===== config.mk =====
export PLATFORM = ihp-sg13g2
export DESIGN_NAME = mux_stim_seq
export DESIGN_NICKNAME = d
export VERILOG_FILES = /design/src/rtl/mux_stim_pkg.sv /design/src/rtl/mux_stim_checker.sv /design/src/rtl/mux_stim_seq.sv
export SDC_FILE = /design/constraint.sdc
export NUM_CORES = 1
export LEC_CHECK = 0
export ABC_AREA = 1
export ABC_CLOCK_PERIOD_IN_PS = 1250
export BUFFER_PORTS_ARGS = -buffer_cell sg13g2_buf_2
export CELL_PAD_IN_SITES_DETAIL_PLACEMENT = 2
export CELL_PAD_IN_SITES_GLOBAL_PLACEMENT = 2
export CORE_ASPECT_RATIO = 1.25
export CORE_UTILIZATION = 32
export DETAILED_ROUTE_END_ITERATION = 10
export PLACE_DENSITY = 0.82
export SYNTH_ARGS = -nofsm -noshare
export SYNTH_HDL_FRONTEND = slang
export SYNTH_SLANG_ARGS = --single-unit

===== constraint.sdc =====
create_clock -name clk -period 1.25 [get_ports clk]
set_input_delay 0.1875 -clock clk [delete_from_list [all_inputs] [get_ports clk]]
set_output_delay 0.1875 -clock clk [all_outputs]
set_load 0.1 [all_outputs]

===== src/rtl/mux_stim_pkg.sv =====
// mux_stim_pkg: shared types, widths and the ideal 2:1 mux response model.
`default_nettype none

package mux_stim_pkg;

  typedef enum logic [1:0] {
    IDLE  = 2'd0,
    DRIVE = 2'd1,
    HOLD  = 2'd2,
    DONE  = 2'd3
  } state_t;

  localparam int VEC_W   = 3;
  localparam int RESP_W  = 9;
  localparam int RESP_I0 = 0;
  localparam int RESP_I1 = 1;
  localparam int RESP_Y  = 8;

  localparam logic [RESP_W-1:0] CHK_MASK_DEFAULT = 9'h103;

  // vec is {S, I0, I1}; bits not modelled here expect 0
  function automatic logic [RESP_W-1:0] exp_resp(input logic [VEC_W-1:0] vec);
    logic [RESP_W-1:0] e;
    e          = '0;
    e[RESP_I0] = vec[1];
    e[RESP_I1] = vec[0];
    e[RESP_Y]  = vec[2] ? vec[0] : vec[1];
    return e;
  endfunction

endpackage

`default_nettype wire


===== src/rtl/mux_stim_checker.sv =====
// mux_stim_checker: masked response compare with saturating error count,
// last failing index and sticky fail flag.
`default_nettype none

module mux_stim_checker
  import mux_stim_pkg::*;
#(
  parameter int                CNT_W    = 8,
  parameter logic [RESP_W-1:0] CHK_MASK = CHK_MASK_DEFAULT
) (
  input  logic              clk,
  input  logic              rst,
  input  logic              clear,
  input  logic              cmp_en,
  input  logic [VEC_W-1:0]  vec_idx,
  input  logic [RESP_W-1:0] resp,
  output logic              mismatch,
  output logic [CNT_W-1:0]  err_cnt,
  output logic [VEC_W-1:0]  last_fail_idx,
  output logic              fail_seen
);

  assign mismatch = |((resp ^ exp_resp(vec_idx)) & CHK_MASK);

  always_ff @(posedge clk or posedge rst) begin
    if (rst) begin
      err_cnt       <= '0;
      last_fail_idx <= '0;
      fail_seen     <= 1'b0;
    end else if (clear) begin
      err_cnt       <= '0;
      last_fail_idx <= '0;
      fail_seen     <= 1'b0;
    end else if (cmp_en && mismatch) begin
      if (err_cnt != '1) begin
        err_cnt <= err_cnt + CNT_W'(1);
      end
      last_fail_idx <= vec_idx;
      fail_seen     <= 1'b1;
    end
  end

endmodule

`default_nettype wire


===== src/rtl/mux_stim_seq.sv =====
// mux_stim_seq: walks all 8 (S, I0, I1) vectors with a programmable dwell and
// checks the mux response. Define MUX_STIM_HALT_ON_FAIL_EN to stop at the first mismatch.
`default_nettype none

module mux_stim_seq
  import mux_stim_pkg::*;
#(
  parameter int                DWELL_CYCLES = 4,
  parameter int                CNT_W        = 8,
  parameter logic [RESP_W-1:0] CHK_MASK     = CHK_MASK_DEFAULT
) (
  input  logic              clk,
  input  logic              rst,
  input  logic              start,
  input  logic              step_mode,
  input  logic              step,
  input  logic [RESP_W-1:0] resp,
  output logic              S,
  output logic              I0,
  output logic              I1,
  output logic [VEC_W-1:0]  vec_idx,
  output logic              busy,
  output logic              done,
  output logic [CNT_W-1:0]  err_cnt,
  output logic [VEC_W-1:0]  last_fail_idx,
  output logic              fail_seen
);

`ifdef MUX_STIM_HALT_ON_FAIL_EN
  localparam bit HALT_ON_FAIL = 1'b1;
`else
  localparam bit HALT_ON_FAIL = 1'b0;
`endif

  localparam int             CW       = (DWELL_CYCLES > 1) ? $clog2(DWELL_CYCLES) : 1;
  localparam logic [CW-1:0]  LAST_CNT = CW'(DWELL_CYCLES - 1);
  localparam logic [VEC_W-1:0] LAST_VEC = '1;

  state_t           state, state_nxt;
  logic [CW-1:0]    cnt, cnt_nxt;
  logic [VEC_W-1:0] vec_nxt;
  logic             clear;
  logic             cmp_en;
  logic             mismatch;

  always_ff @(posedge clk or posedge rst) begin
    if (rst) begin
      state   <= IDLE;
      cnt     <= '0;
      vec_idx <= '0;
      busy    <= 1'b0;
      done    <= 1'b0;
    end else begin
      state   <= state_nxt;
      cnt     <= cnt_nxt;
      vec_idx <= vec_nxt;
      busy    <= (state_nxt == DRIVE) || (state_nxt == HOLD);
      done    <= (state_nxt == DONE);
    end
  end

  always_comb begin
    state_nxt = state;
    cnt_nxt   = cnt;
    vec_nxt   = vec_idx;
    clear     = 1'b0;
    cmp_en    = 1'b0;
    case (state)
      IDLE, DONE: begin
        if (start) begin
          state_nxt = DRIVE;
          cnt_nxt   = '0;
          vec_nxt   = '0;
          clear     = 1'b1;
        end
      end
      DRIVE: begin
        if (cnt == LAST_CNT) begin
          cmp_en = 1'b1;
          if ((vec_idx == LAST_VEC) || (HALT_ON_FAIL && mismatch)) begin
            state_nxt = DONE;
          end else if (step_mode) begin
            state_nxt = HOLD;
          end else begin
            cnt_nxt = '0;
            vec_nxt = vec_idx + VEC_W'(1);
          end
        end else begin
          cnt_nxt = cnt + CW'(1);
        end
      end
      HOLD: begin
        // Dropping step_mode releases a held vector just like a step pulse
        if (step || !step_mode) begin
          state_nxt = DRIVE;
          cnt_nxt   = '0;
          vec_nxt   = vec_idx + VEC_W'(1);
        end
      end
      default: state_nxt = IDLE;
    endcase
  end

  assign S  = vec_idx[2];
  assign I0 = vec_idx[1];
  assign I1 = vec_idx[0];

  mux_stim_checker #(
    .CNT_W    (CNT_W),
    .CHK_MASK (CHK_MASK)
  ) u_checker (
    .clk           (clk),
    .rst           (rst),
    .clear         (clear),
    .cmp_en        (cmp_en),
    .vec_idx       (vec_idx),
    .resp          (resp),
    .mismatch      (mismatch),
    .err_cnt       (err_cnt),
    .last_fail_idx (last_fail_idx),
    .fail_seen     (fail_seen)
  );

endmodule

`default_nettype wire


==> impl_metrics.ini, run 1 <==
[timing]
fmaxAchievable_mhz = 904
timing.final.crit_share_pct = 88.5
final-hold-violation-count = 0
period_needed_ns = 1.11
finClkSkew_ns = 0.00424
hold_ws_ns = 0.266
setup_viol = 0
setup-tns-final_ns = 0
slew_headroom_pct = 87.3
rsz0062_at_grt = false
worst_pin_slew_ns = 0.317
fanout_violations = 0
slew_viol_final = 0

[placed_design]
place.gp.congestion = 0.463
dpl_cell_area_um2 = 2400
dp_cells = 183
port_buffers = 27
dp_hpwl_mm = 3.94

[pwr]
internal-power_w = 0.00180
power.switching_w = 0.00158
power.leakage_nw = 234
p_sw_share_pct = 46.9
power.density_nw_per_um2 = 1350
total_power_w = 0.00338
pwr-share-clk_pct = 9.2
seq_power_share_pct = 42.3
combPwrFrac_pct = 48.5
ir_worst_vdd_v = 0.0129

[floorplanning]
core_um2 = 6220
ioPinCount = 34
rows = 23
die_area_um2 = 13400
die_w_um = 107
start_util_pct = 33.6
tap-cell-count = 0
chipHeight_um = 125

[synth]
synthTopCellsByArea = dfrbpq_1 (49%), nand2_1 (11%), nor2_1 (5.9%)
synth_ff_type = dfrbpq_1
synth_top_area_share_pct = 49.3
synth.largest_area_cell = dfrbpq_1
ys_warn_count = 1
postSynthAreaPerCell_um2 = 14.0
syn-instance-count = 149
synth_nets = 163
synth_cell_types = 21
ys_ff_latch = 21
seq_area_frac_synth_pct = 49.3
syn_area_um2 = 2090

[final_layout]
drive_gt1_share_pct = 31.9
fin_nets = 204
stdcell_area_um2 = 2500
nFillCells = 454
fin_cells = 191
multi_input_area_um2 = 913
area_growth_pct = 19.7
antennaDiodeCount = 0
seq_area_um2 = 1040

[routing]
vias_per_cell = 5.45
drtIter0Drc = 57
vias = 1041
routed_wl_mm = 4.75
drc = 0
final_antenna_net_count = 0
drt-wirelength-per-cell_um = 24.9
first_pass_iters = 4

[clocking]
post-cts-setup-buffers = 0
worstSkewPairLatency_ns = 0.19
clkSinkCount = 21
cts_hold_buf = 0
clk_path_buf_depth = 2
cts_max_level = 2
cts_tree = built
path_clk_slew_ns = 0.05
cts_made_buffers = 5
root_buffer = buf_4

[critical_path]
r2r_slack_ns = 0.14
path_common_cell = nand2_2
cp_top_family = simple AND/OR/NAND/NOR gates
cp_max_fo = 7
crit_path_max_incr_delay_ns = 0.21
arrival_ns = 1.18
rr_worst_depth = 9
worst-path-buf-inv = 2
crit_chain = inv_4 > nor2_2 > inv_1 > nor2_1 > nand2_2 > nand2_2 > nand2_2 > nand2_1 > nand2_1
path_class = reg2reg
cp-start-kind = register
crit_slowest_cell = dfrbpq_2
reg2reg_from = state[0]
reg2reg_to = u_checker.err_cnt[5]
cp_data_required_time_ns = 1.32
endpoint_kind = register

[global_route]
grt.total_usage_pct = 5.17
grt_start_max_net_pins = 9
first_global_vias = 1159
grt_pass1_wl_mm = 7.49
overflow = 0
antenna_found_initial = 0

[status]
status = finished, final reports clean

[hold_path]
min_path_type = in2async

[flow_run]
cap_violations = 0
## cells in the final DEF, fill, tap and decap left out, types with 2 or more instances in the layout
cell type,Yosys,layout
a21oi_1,8,8
buf_1,3,7
buf_2,0,30
buf_4,0,5
dfrbpq_1,21,13
dfrbpq_2,0,8
inv_1,18,20
inv_2,1,2
inv_4,2,2
nand2_1,32,31
nand2_2,5,6
nand3_1,13,13
nor2_1,17,17
nor2_2,4,4
nor2b_2,3,3
nor3_1,4,4
nor4_1,2,2
o21ai_1,9,9
xor2_1,2,2
## cell usage after synthesis (2+ instances only)
cell / n
a21oi_1: 8
nor4_1: 2
nand2_1: 32
xor2_1: 2
nor2_1: 17
nand3_1: 13
inv_1: 18
o21ai_1: 9
dfrbpq_1: 21
nor3_1: 4
nor2b_2: 3
nor2_2: 4
inv_4: 2
buf_1: 3
nand2_2: 5
## stage by stage
stage               worst slack, ns  utilization [%]
floorplan                   0.00903                -
detailed placement           0.0750             38.5
global placement              0.147             38.5
CTS                          0.0424             39.9
finish                        0.143             40.2
global route                0.00348             40.2
## worst max path at each step
stage | to | from | slack (ns) | cells past startpoint
after floorplan | u_checker.err_cnt[4] | u_checker.err_cnt[2] | 0.009 | 8
after CTS | u_checker.err_cnt[6] | vec_idx[2] | 0.04 | 10
final | u_checker.err_cnt[5] | state[0] | 0.14 | 9
after global routing | u_checker.err_cnt[5] | state[1] | 0.003 | 11
after detailed placement | u_checker.err_cnt[6] | vec_idx[2] | 0.08 | 10
after global placement | u_checker.err_cnt[6] | vec_idx[2] | 0.15 | 10
## cell families after synthesis
| kind of cell | share of synthesized area [%] |
|---|---|
| compound gates | 7.39 |
| buf+inv | 7.13 |
| flops | 49.3 |
| xor+xnor | 1.39 |
| simple gates | 34.8 |
## repair_timing
item / CTS / global route
resized for setup: 0 / 6
hold endpoints to repair: 0 / 0
setup endpoints to repair: 0 / 9
## per-layer routing
layer | global-route usage (%) | wire (um) | vias to the layer above
Metal2 | 14.8 | 3000 | 466
Metal3 | 6.71 | 1740 | 2
Metal1 | - | - | 573
Metal4 | 0 | 6 | 0
Metal5 | 0 | 0 | -
## power by group through the flow
stage / clock [W] / combinational [W] / sequential [W]
floorplan: 0 / 0.000664 / 0.00202
global placement: 0 / 0.00159 / 0.00143
detailed placement: 0 / 0.00165 / 0.00144
CTS: 0.000320 / 0.00165 / 0.00143
global route: 0.000348 / 0.00176 / 0.00146
finish: 0.000312 / 0.00164 / 0.00143
## state kept, by name (all words and copies together) (netlist names)
name,count
busy,1
vec_idx,3
state,2
done,1
u_checker.last_fail_idx,3
u_checker.fail_seen,1
u_checker.err_cnt,8
cnt,2
## area by class of cell
type,instances,share of cell area (%)
repair buffers,37,12.9
clock buffers,5,2.91
inverters,21,5.16
multi-input cells,104,36.6
flip-flops and latches,21,41.8
clock inverters,3,0.654
(Power assumes the default switching activity.)
==> inputs of run 2 (changes only) <==
==> constraint.sdc (replaced) <==
create_clock -name clk -period 1.25 [get_ports clk]
set_input_delay 0.125 -clock clk [delete_from_list [all_inputs] [get_ports clk]]
set_output_delay 0.125 -clock clk [all_outputs]
set_load 0.1 [all_outputs]
==> impl_metrics.ini, run 2 (same netlist as run 1, synthesis figures left out) <==
[final_layout]
reg_top3 = u_checker.err_cnt x8, u_checker.last_fail_idx x3, vec_idx x3
largest_register_ff_count = 8
regMostFlops = u_checker.err_cnt
final_core_util_pct = 40.1
antennaDiodeCount = 0
mostFrequentLayoutCell = nand2_1
fin_nets = 203
area_growth_pct = 19.4
layout_common_cells = nand2_1 (32), buf_2 (29), inv_1 (21)
drive_gt1_share_pct = 30.5

[critical_path]
cp_max_fo = 4
arrival_ns = 1.19
cp_top_family = simple AND/OR/NAND/NOR gates
crit_slowest_cell = dfrbpq_1
worst-path-buf-inv = 3
endpoint_kind = register
cp_data_required_time_ns = 1.32
path_class = reg2reg
crit_chain = inv_4 > nor2_2 > inv_1 > nor2_1 > nand2_2 > nand2_2 > buf_1 > nand3_1 > nand2_1
crit_path_max_incr_delay_ns = 0.23
cp-start-kind = register
path_common_cell = nand2_2

[global_route]
grt.total_usage_pct = 5.01
first_global_vias = 1140
grt_start_max_net_pins = 9
grt_pass1_wl_mm = 7.50
overflow = 0
antenna_found_initial = 0

[floorplanning]
die_area_um2 = 13400
core_um2 = 6220
rows = 23
die_w_um = 107
chipHeight_um = 125
tap-cell-count = 0
start_util_pct = 33.6
ioPinCount = 34

[timing]
slew_viol_final = 0
fmaxAchievable_mhz = 894
setup-tns-final_ns = 0
finClkSkew_ns = 0.00403
timing.final.crit_share_pct = 89.5
worst_pin_slew_ns = 0.230
hold_ws_ns = 0.222
final-hold-violation-count = 0
rsz0062_at_grt = false
setup_viol = 0
slew_headroom_pct = 90.8
period_needed_ns = 1.12
fanout_violations = 0

[clocking]
cts_made_buffers = 5
worstSkewPairLatency_ns = 0.19
root_buffer = buf_4
clkSinkCount = 21
clk_path_buf_depth = 2
cts_tree = built
cts_hold_buf = 0
path_clk_slew_ns = 0.04
cts_max_level = 2
post-cts-setup-buffers = 0

[placed_design]
dp_hpwl_mm = 3.86
place.gp.congestion = 0.463
port_buffers = 27

[status]
status = finished, final reports clean

[hold_path]
min_path_type = in2reg

[pwr]
power.switching_w = 0.00157
power.density_nw_per_um2 = 1350
power.leakage_nw = 239
pwr-share-clk_pct = 9.2
ir_worst_vdd_v = 0.00851
internal-power_w = 0.00179
seq_power_share_pct = 42.5
p_sw_share_pct = 46.8
total_power_w = 0.00336
combPwrFrac_pct = 48.3

[routing]
drt-wirelength-per-cell_um = 24.3
vias = 1070
drtIter0Drc = 45
vias_per_cell = 5.63
first_pass_iters = 4
routed_wl_mm = 4.63
final_antenna_net_count = 0
drc = 0

[flow_run]
cap_violations = 0
[run 2: cell count changes in the layout (fill, tap and decap cells not counted), sizes merged]
cell and delta:
buf -1
[run 2: final cells by class]
class | instances | area (um2)
Fill cell | 439 | 3730
Multi-Input combinational cell | 104 | 920
Timing Repair Buffer | 36 | 314
Clock inverter | 3 | 16.3
Inverter | 21 | 127
Clock buffer | 5 | 72.6
Sequential cell | 21 | 1040
[run 2: metrics by stage]
stage               area, um2  instances  setup WS, ns
finish                   2490        190         0.132
global route             2490        190        0.0226
CTS                      2480        190        0.0640
detailed placement       2390        182        0.0796
global placement         2390        182         0.162
floorplan                2100        149       0.00903
[run 2: repair_timing]
action	CTS	global route
endpoints found under the hold margin	0	0
resized for setup	0	2
setup endpoints to repair	0	2
[run 2: worst paths after layout]
check	from	end	slack (ns)	cells after the start
setup / recovery	state[0]	u_checker.err_cnt[3]	0.13	9
hold / removal	start	state[0]	0.22	3
setup reg to reg	state[0]	u_checker.err_cnt[3]	0.13	9
hold reg to reg	u_checker.last_fail_idx[2]	u_checker.last_fail_idx[2]	0.30	2
max in group asynchronous	rst	state[1]	0.70	3
min in group asynchronous	rst	u_checker.err_cnt[0]	0.29	2
[run 2: per-layer routing]
layer | global-route usage, % | share of wire [%] | vias up | routed length (um)
Metal5 | 0 | 0 | - | 0
Metal3 | 6.90 | 38 | 8 | 1760
Metal2 | 13.8 | 61 | 489 | 2840
Metal4 | 0 | 0.56 | 0 | 26
Metal1 | - | - | 573 | -
[run 2: worst min-delay path: stages]
cell and delay, ns:
buf_2 0.06, a21oi_1 0.08, o21ai_1 0.09
[run 2: power by group through the flow]
stage	Clock (W)	Sequential, W	Combinational [W]
3_5_place_dp	0	0.00144	0.00164
3_3_place_gp	0	0.00143	0.00159
5_1_grt	0.000344	0.00146	0.00175
4_1_cts	0.000319	0.00143	0.00164
6_report	0.000309	0.00143	0.00163
2_1_floorplan	0	0.00202	0.000664
==> inputs of run 3 (changes only) <==
--- a/config.mk
+++ b/config.mk
@@ -8,12 +8,11 @@
 export ABC_AREA = 1
 export ABC_CLOCK_PERIOD_IN_PS = 1250
 export BUFFER_PORTS_ARGS = -buffer_cell sg13g2_buf_2
-export CELL_PAD_IN_SITES_DETAIL_PLACEMENT = 2
-export CELL_PAD_IN_SITES_GLOBAL_PLACEMENT = 2
 export CORE_ASPECT_RATIO = 1.25
-export CORE_UTILIZATION = 32
+export CORE_UTILIZATION = 40
 export DETAILED_ROUTE_END_ITERATION = 10
-export PLACE_DENSITY = 0.82
+export PLACE_DENSITY = 0.65
 export SYNTH_ARGS = -nofsm -noshare
 export SYNTH_HDL_FRONTEND = slang
+export SYNTH_HIERARCHICAL = 1
 export SYNTH_SLANG_ARGS = --single-unit
==> impl_metrics.ini, run 3 <==
[synth]
ys_warn_count = 4
seq_area_frac_synth_pct = 47.3
synth_top_area_share_pct = 47.3
synth.largest_area_cell = dfrbpq_1
syn_area_um2 = 2180
synthTopCellsByArea = dfrbpq_1 (47%), nand2_1 (16%), nor2_1 (6.3%)
ys_top_cells_by_count = nand2_1 (48), dfrbpq_1 (21), inv_1 (21), nor2_1 (19), nand3_1 (14)
synth.most_common_cell = nand2_1
syn-instance-count = 164
synth_ff_type = dfrbpq_1
synth_cell_types = 19
synth_nets = 178
postSynthAreaPerCell_um2 = 13.3
ys_ff_latch = 21

[routing]
final_antenna_net_count = 0
vias_per_cell = 5.25
wl_metal2_mm = 2.31
wl_metal4_um = 42
routed_wl_mm = 3.81
first_pass_iters = 4
drt-wirelength-per-cell_um = 18.8
vias = 1065
drc = 0
wl_metal3_mm = 1.46
drtIter0Drc = 32

[timing]
slew_viol_final = 0
setup-tns-final_ns = 0
worst_pin_slew_ns = 0.221
worst_slack_ns = 0.122
period_needed_ns = 1.13
setup_viol = 0
rsz0062_at_grt = false
slew_headroom_pct = 91.2
fanout_violations = 0
fmaxAchievable_mhz = 887
final-hold-violation-count = 0
finClkSkew_ns = 0.00274
timing.final.crit_share_pct = 90.2

[critical_path]
rr_worst_depth = 9
crit_path_max_incr_delay_ns = 0.22
cp_data_required_time_ns = 1.32
r2r_slack_ns = 0.12
path_class = reg2reg
reg2reg_from = state[1]
worst-path-buf-inv = 2
cp-start-kind = register
crit_slowest_cell = dfrbpq_1
endpoint_kind = register
arrival_ns = 1.20
path_common_cell = nand2_1
crit_chain = xnor2_1 > and2_1 > inv_1 > nand2_1 > nor3_2 > inv_4 > nand2_2 > nand2_1 > nand2_1
reg2reg_to = u_checker/err_cnt[1]
cp_max_fo = 7
cp_top_family = simple AND/OR/NAND/NOR gates

[clocking]
cts_max_level = 2
cts_tree = built
post-cts-setup-buffers = 0
clk_path_buf_depth = 2
cts_resized = 0
path_clk_slew_ns = 0.04
cts_made_buffers = 5
worstSkewPairLatency_ns = 0.19
root_buffer = buf_4
cts_hold_buf = 0
clkSinkCount = 21

[final_layout]
drive_gt1_share_pct = 27.1
antennaDiodeCount = 0
regMostFlops = u_checker/err_cnt
area_growth_pct = 17.3
largest_register_ff_count = 8
fin_nets = 216
layout_common_cells = nand2_1 (48), buf_2 (27), inv_1 (24)
mostFrequentLayoutCell = nand2_1
reg_top3 = u_checker/err_cnt x8, u_checker/last_fail_idx x3, vec_idx x3

[floorplanning]
chipHeight_um = 117
rows = 21
die_area_um2 = 11900
die_w_um = 101
start_util_pct = 42.0
core_um2 = 5180
ioPinCount = 34
tap-cell-count = 0

[global_route]
grt_pass1_wl_mm = 6.34
first_global_vias = 1067
antenna_found_initial = 0
overflow = 0
grt_start_max_net_pins = 9
grt.total_usage_pct = 4.80

[placed_design]
post-place-ws_ns = 0.122
place.gp.congestion = 0.488
port_buffers = 27
dp_hpwl_mm = 3.10

[hold_path]
min_path_type = in2async

[pwr]
power.leakage_nw = 169
ir_worst_vdd_v = 0.0337
power.density_nw_per_um2 = 1240

[flow_run]
cap_violations = 0

[status]
status = finished, final reports clean
run 3: cells by family after synthesis:
kind of cell	synth area share [%]
AOI/OAI and AO/OA	4.00
xor gates and xnor gates	2.67
buffers and inverters	8.09
DFF	47.3
and+or+nand+nor	37.9
run 3: routing by layer:
metal,part of all wire (%),global-route usage (%),up-vias
Metal5,0,0,-
Metal4,1.1,0,0
Metal3,38,6.92,14
Metal2,61,13.2,454
Metal1,-,-,597
run 3: stage by stage:
| step | hold WS (ns) | area (um2) | std cells | utilization [%] | power [W] |
|---|---|---|---|---|---|
| after floorplan | 0.277 | 2190 | 164 | - | 0.00256 |
| after global placement | 0.289 | 2460 | 195 | 47.5 | 0.00284 |
| after detailed placement | 0.292 | 2460 | 195 | 47.5 | 0.00288 |
| after CTS | 0.192 | 2550 | 203 | 49.2 | 0.00318 |
| after global routing | 0.193 | 2550 | 203 | 49.2 | 0.00334 |
| final | 0.198 | 2550 | 203 | 49.2 | 0.00315 |
run 3: layout make-up:
| type | count | area (um2) |
|---|---|---|
| Clock buffer | 5 | 72.6 |
| Clock inverter | 3 | 16.3 |
| Fill cell | 337 | 2630 |
| Inverter | 25 | 147 |
| Multi-Input combinational cell | 114 | 971 |
| Sequential cell | 21 | 1040 |
| Timing Repair Buffer | 35 | 303 |
run 3: power breakdown:
group / internal, W / switching (W)
clock: 0.000154 / 0.000150
combinational: 0.000348 / 0.00115
sequential: 0.00124 / 0.000114
run 3: worst max-delay path by stage:
stage             start              endpoint  depth (start not counted)
2_1_floorplan  state[1]  u_checker/err_cnt[6]                         10
3_3_place_gp   state[1]  u_checker/err_cnt[1]                          9
3_5_place_dp   state[1]  u_checker/err_cnt[1]                          9
4_1_cts        state[1]  u_checker/err_cnt[1]                          9
5_1_grt        state[1]  u_checker/err_cnt[1]                          9
6_report       state[1]  u_checker/err_cnt[1]                          9
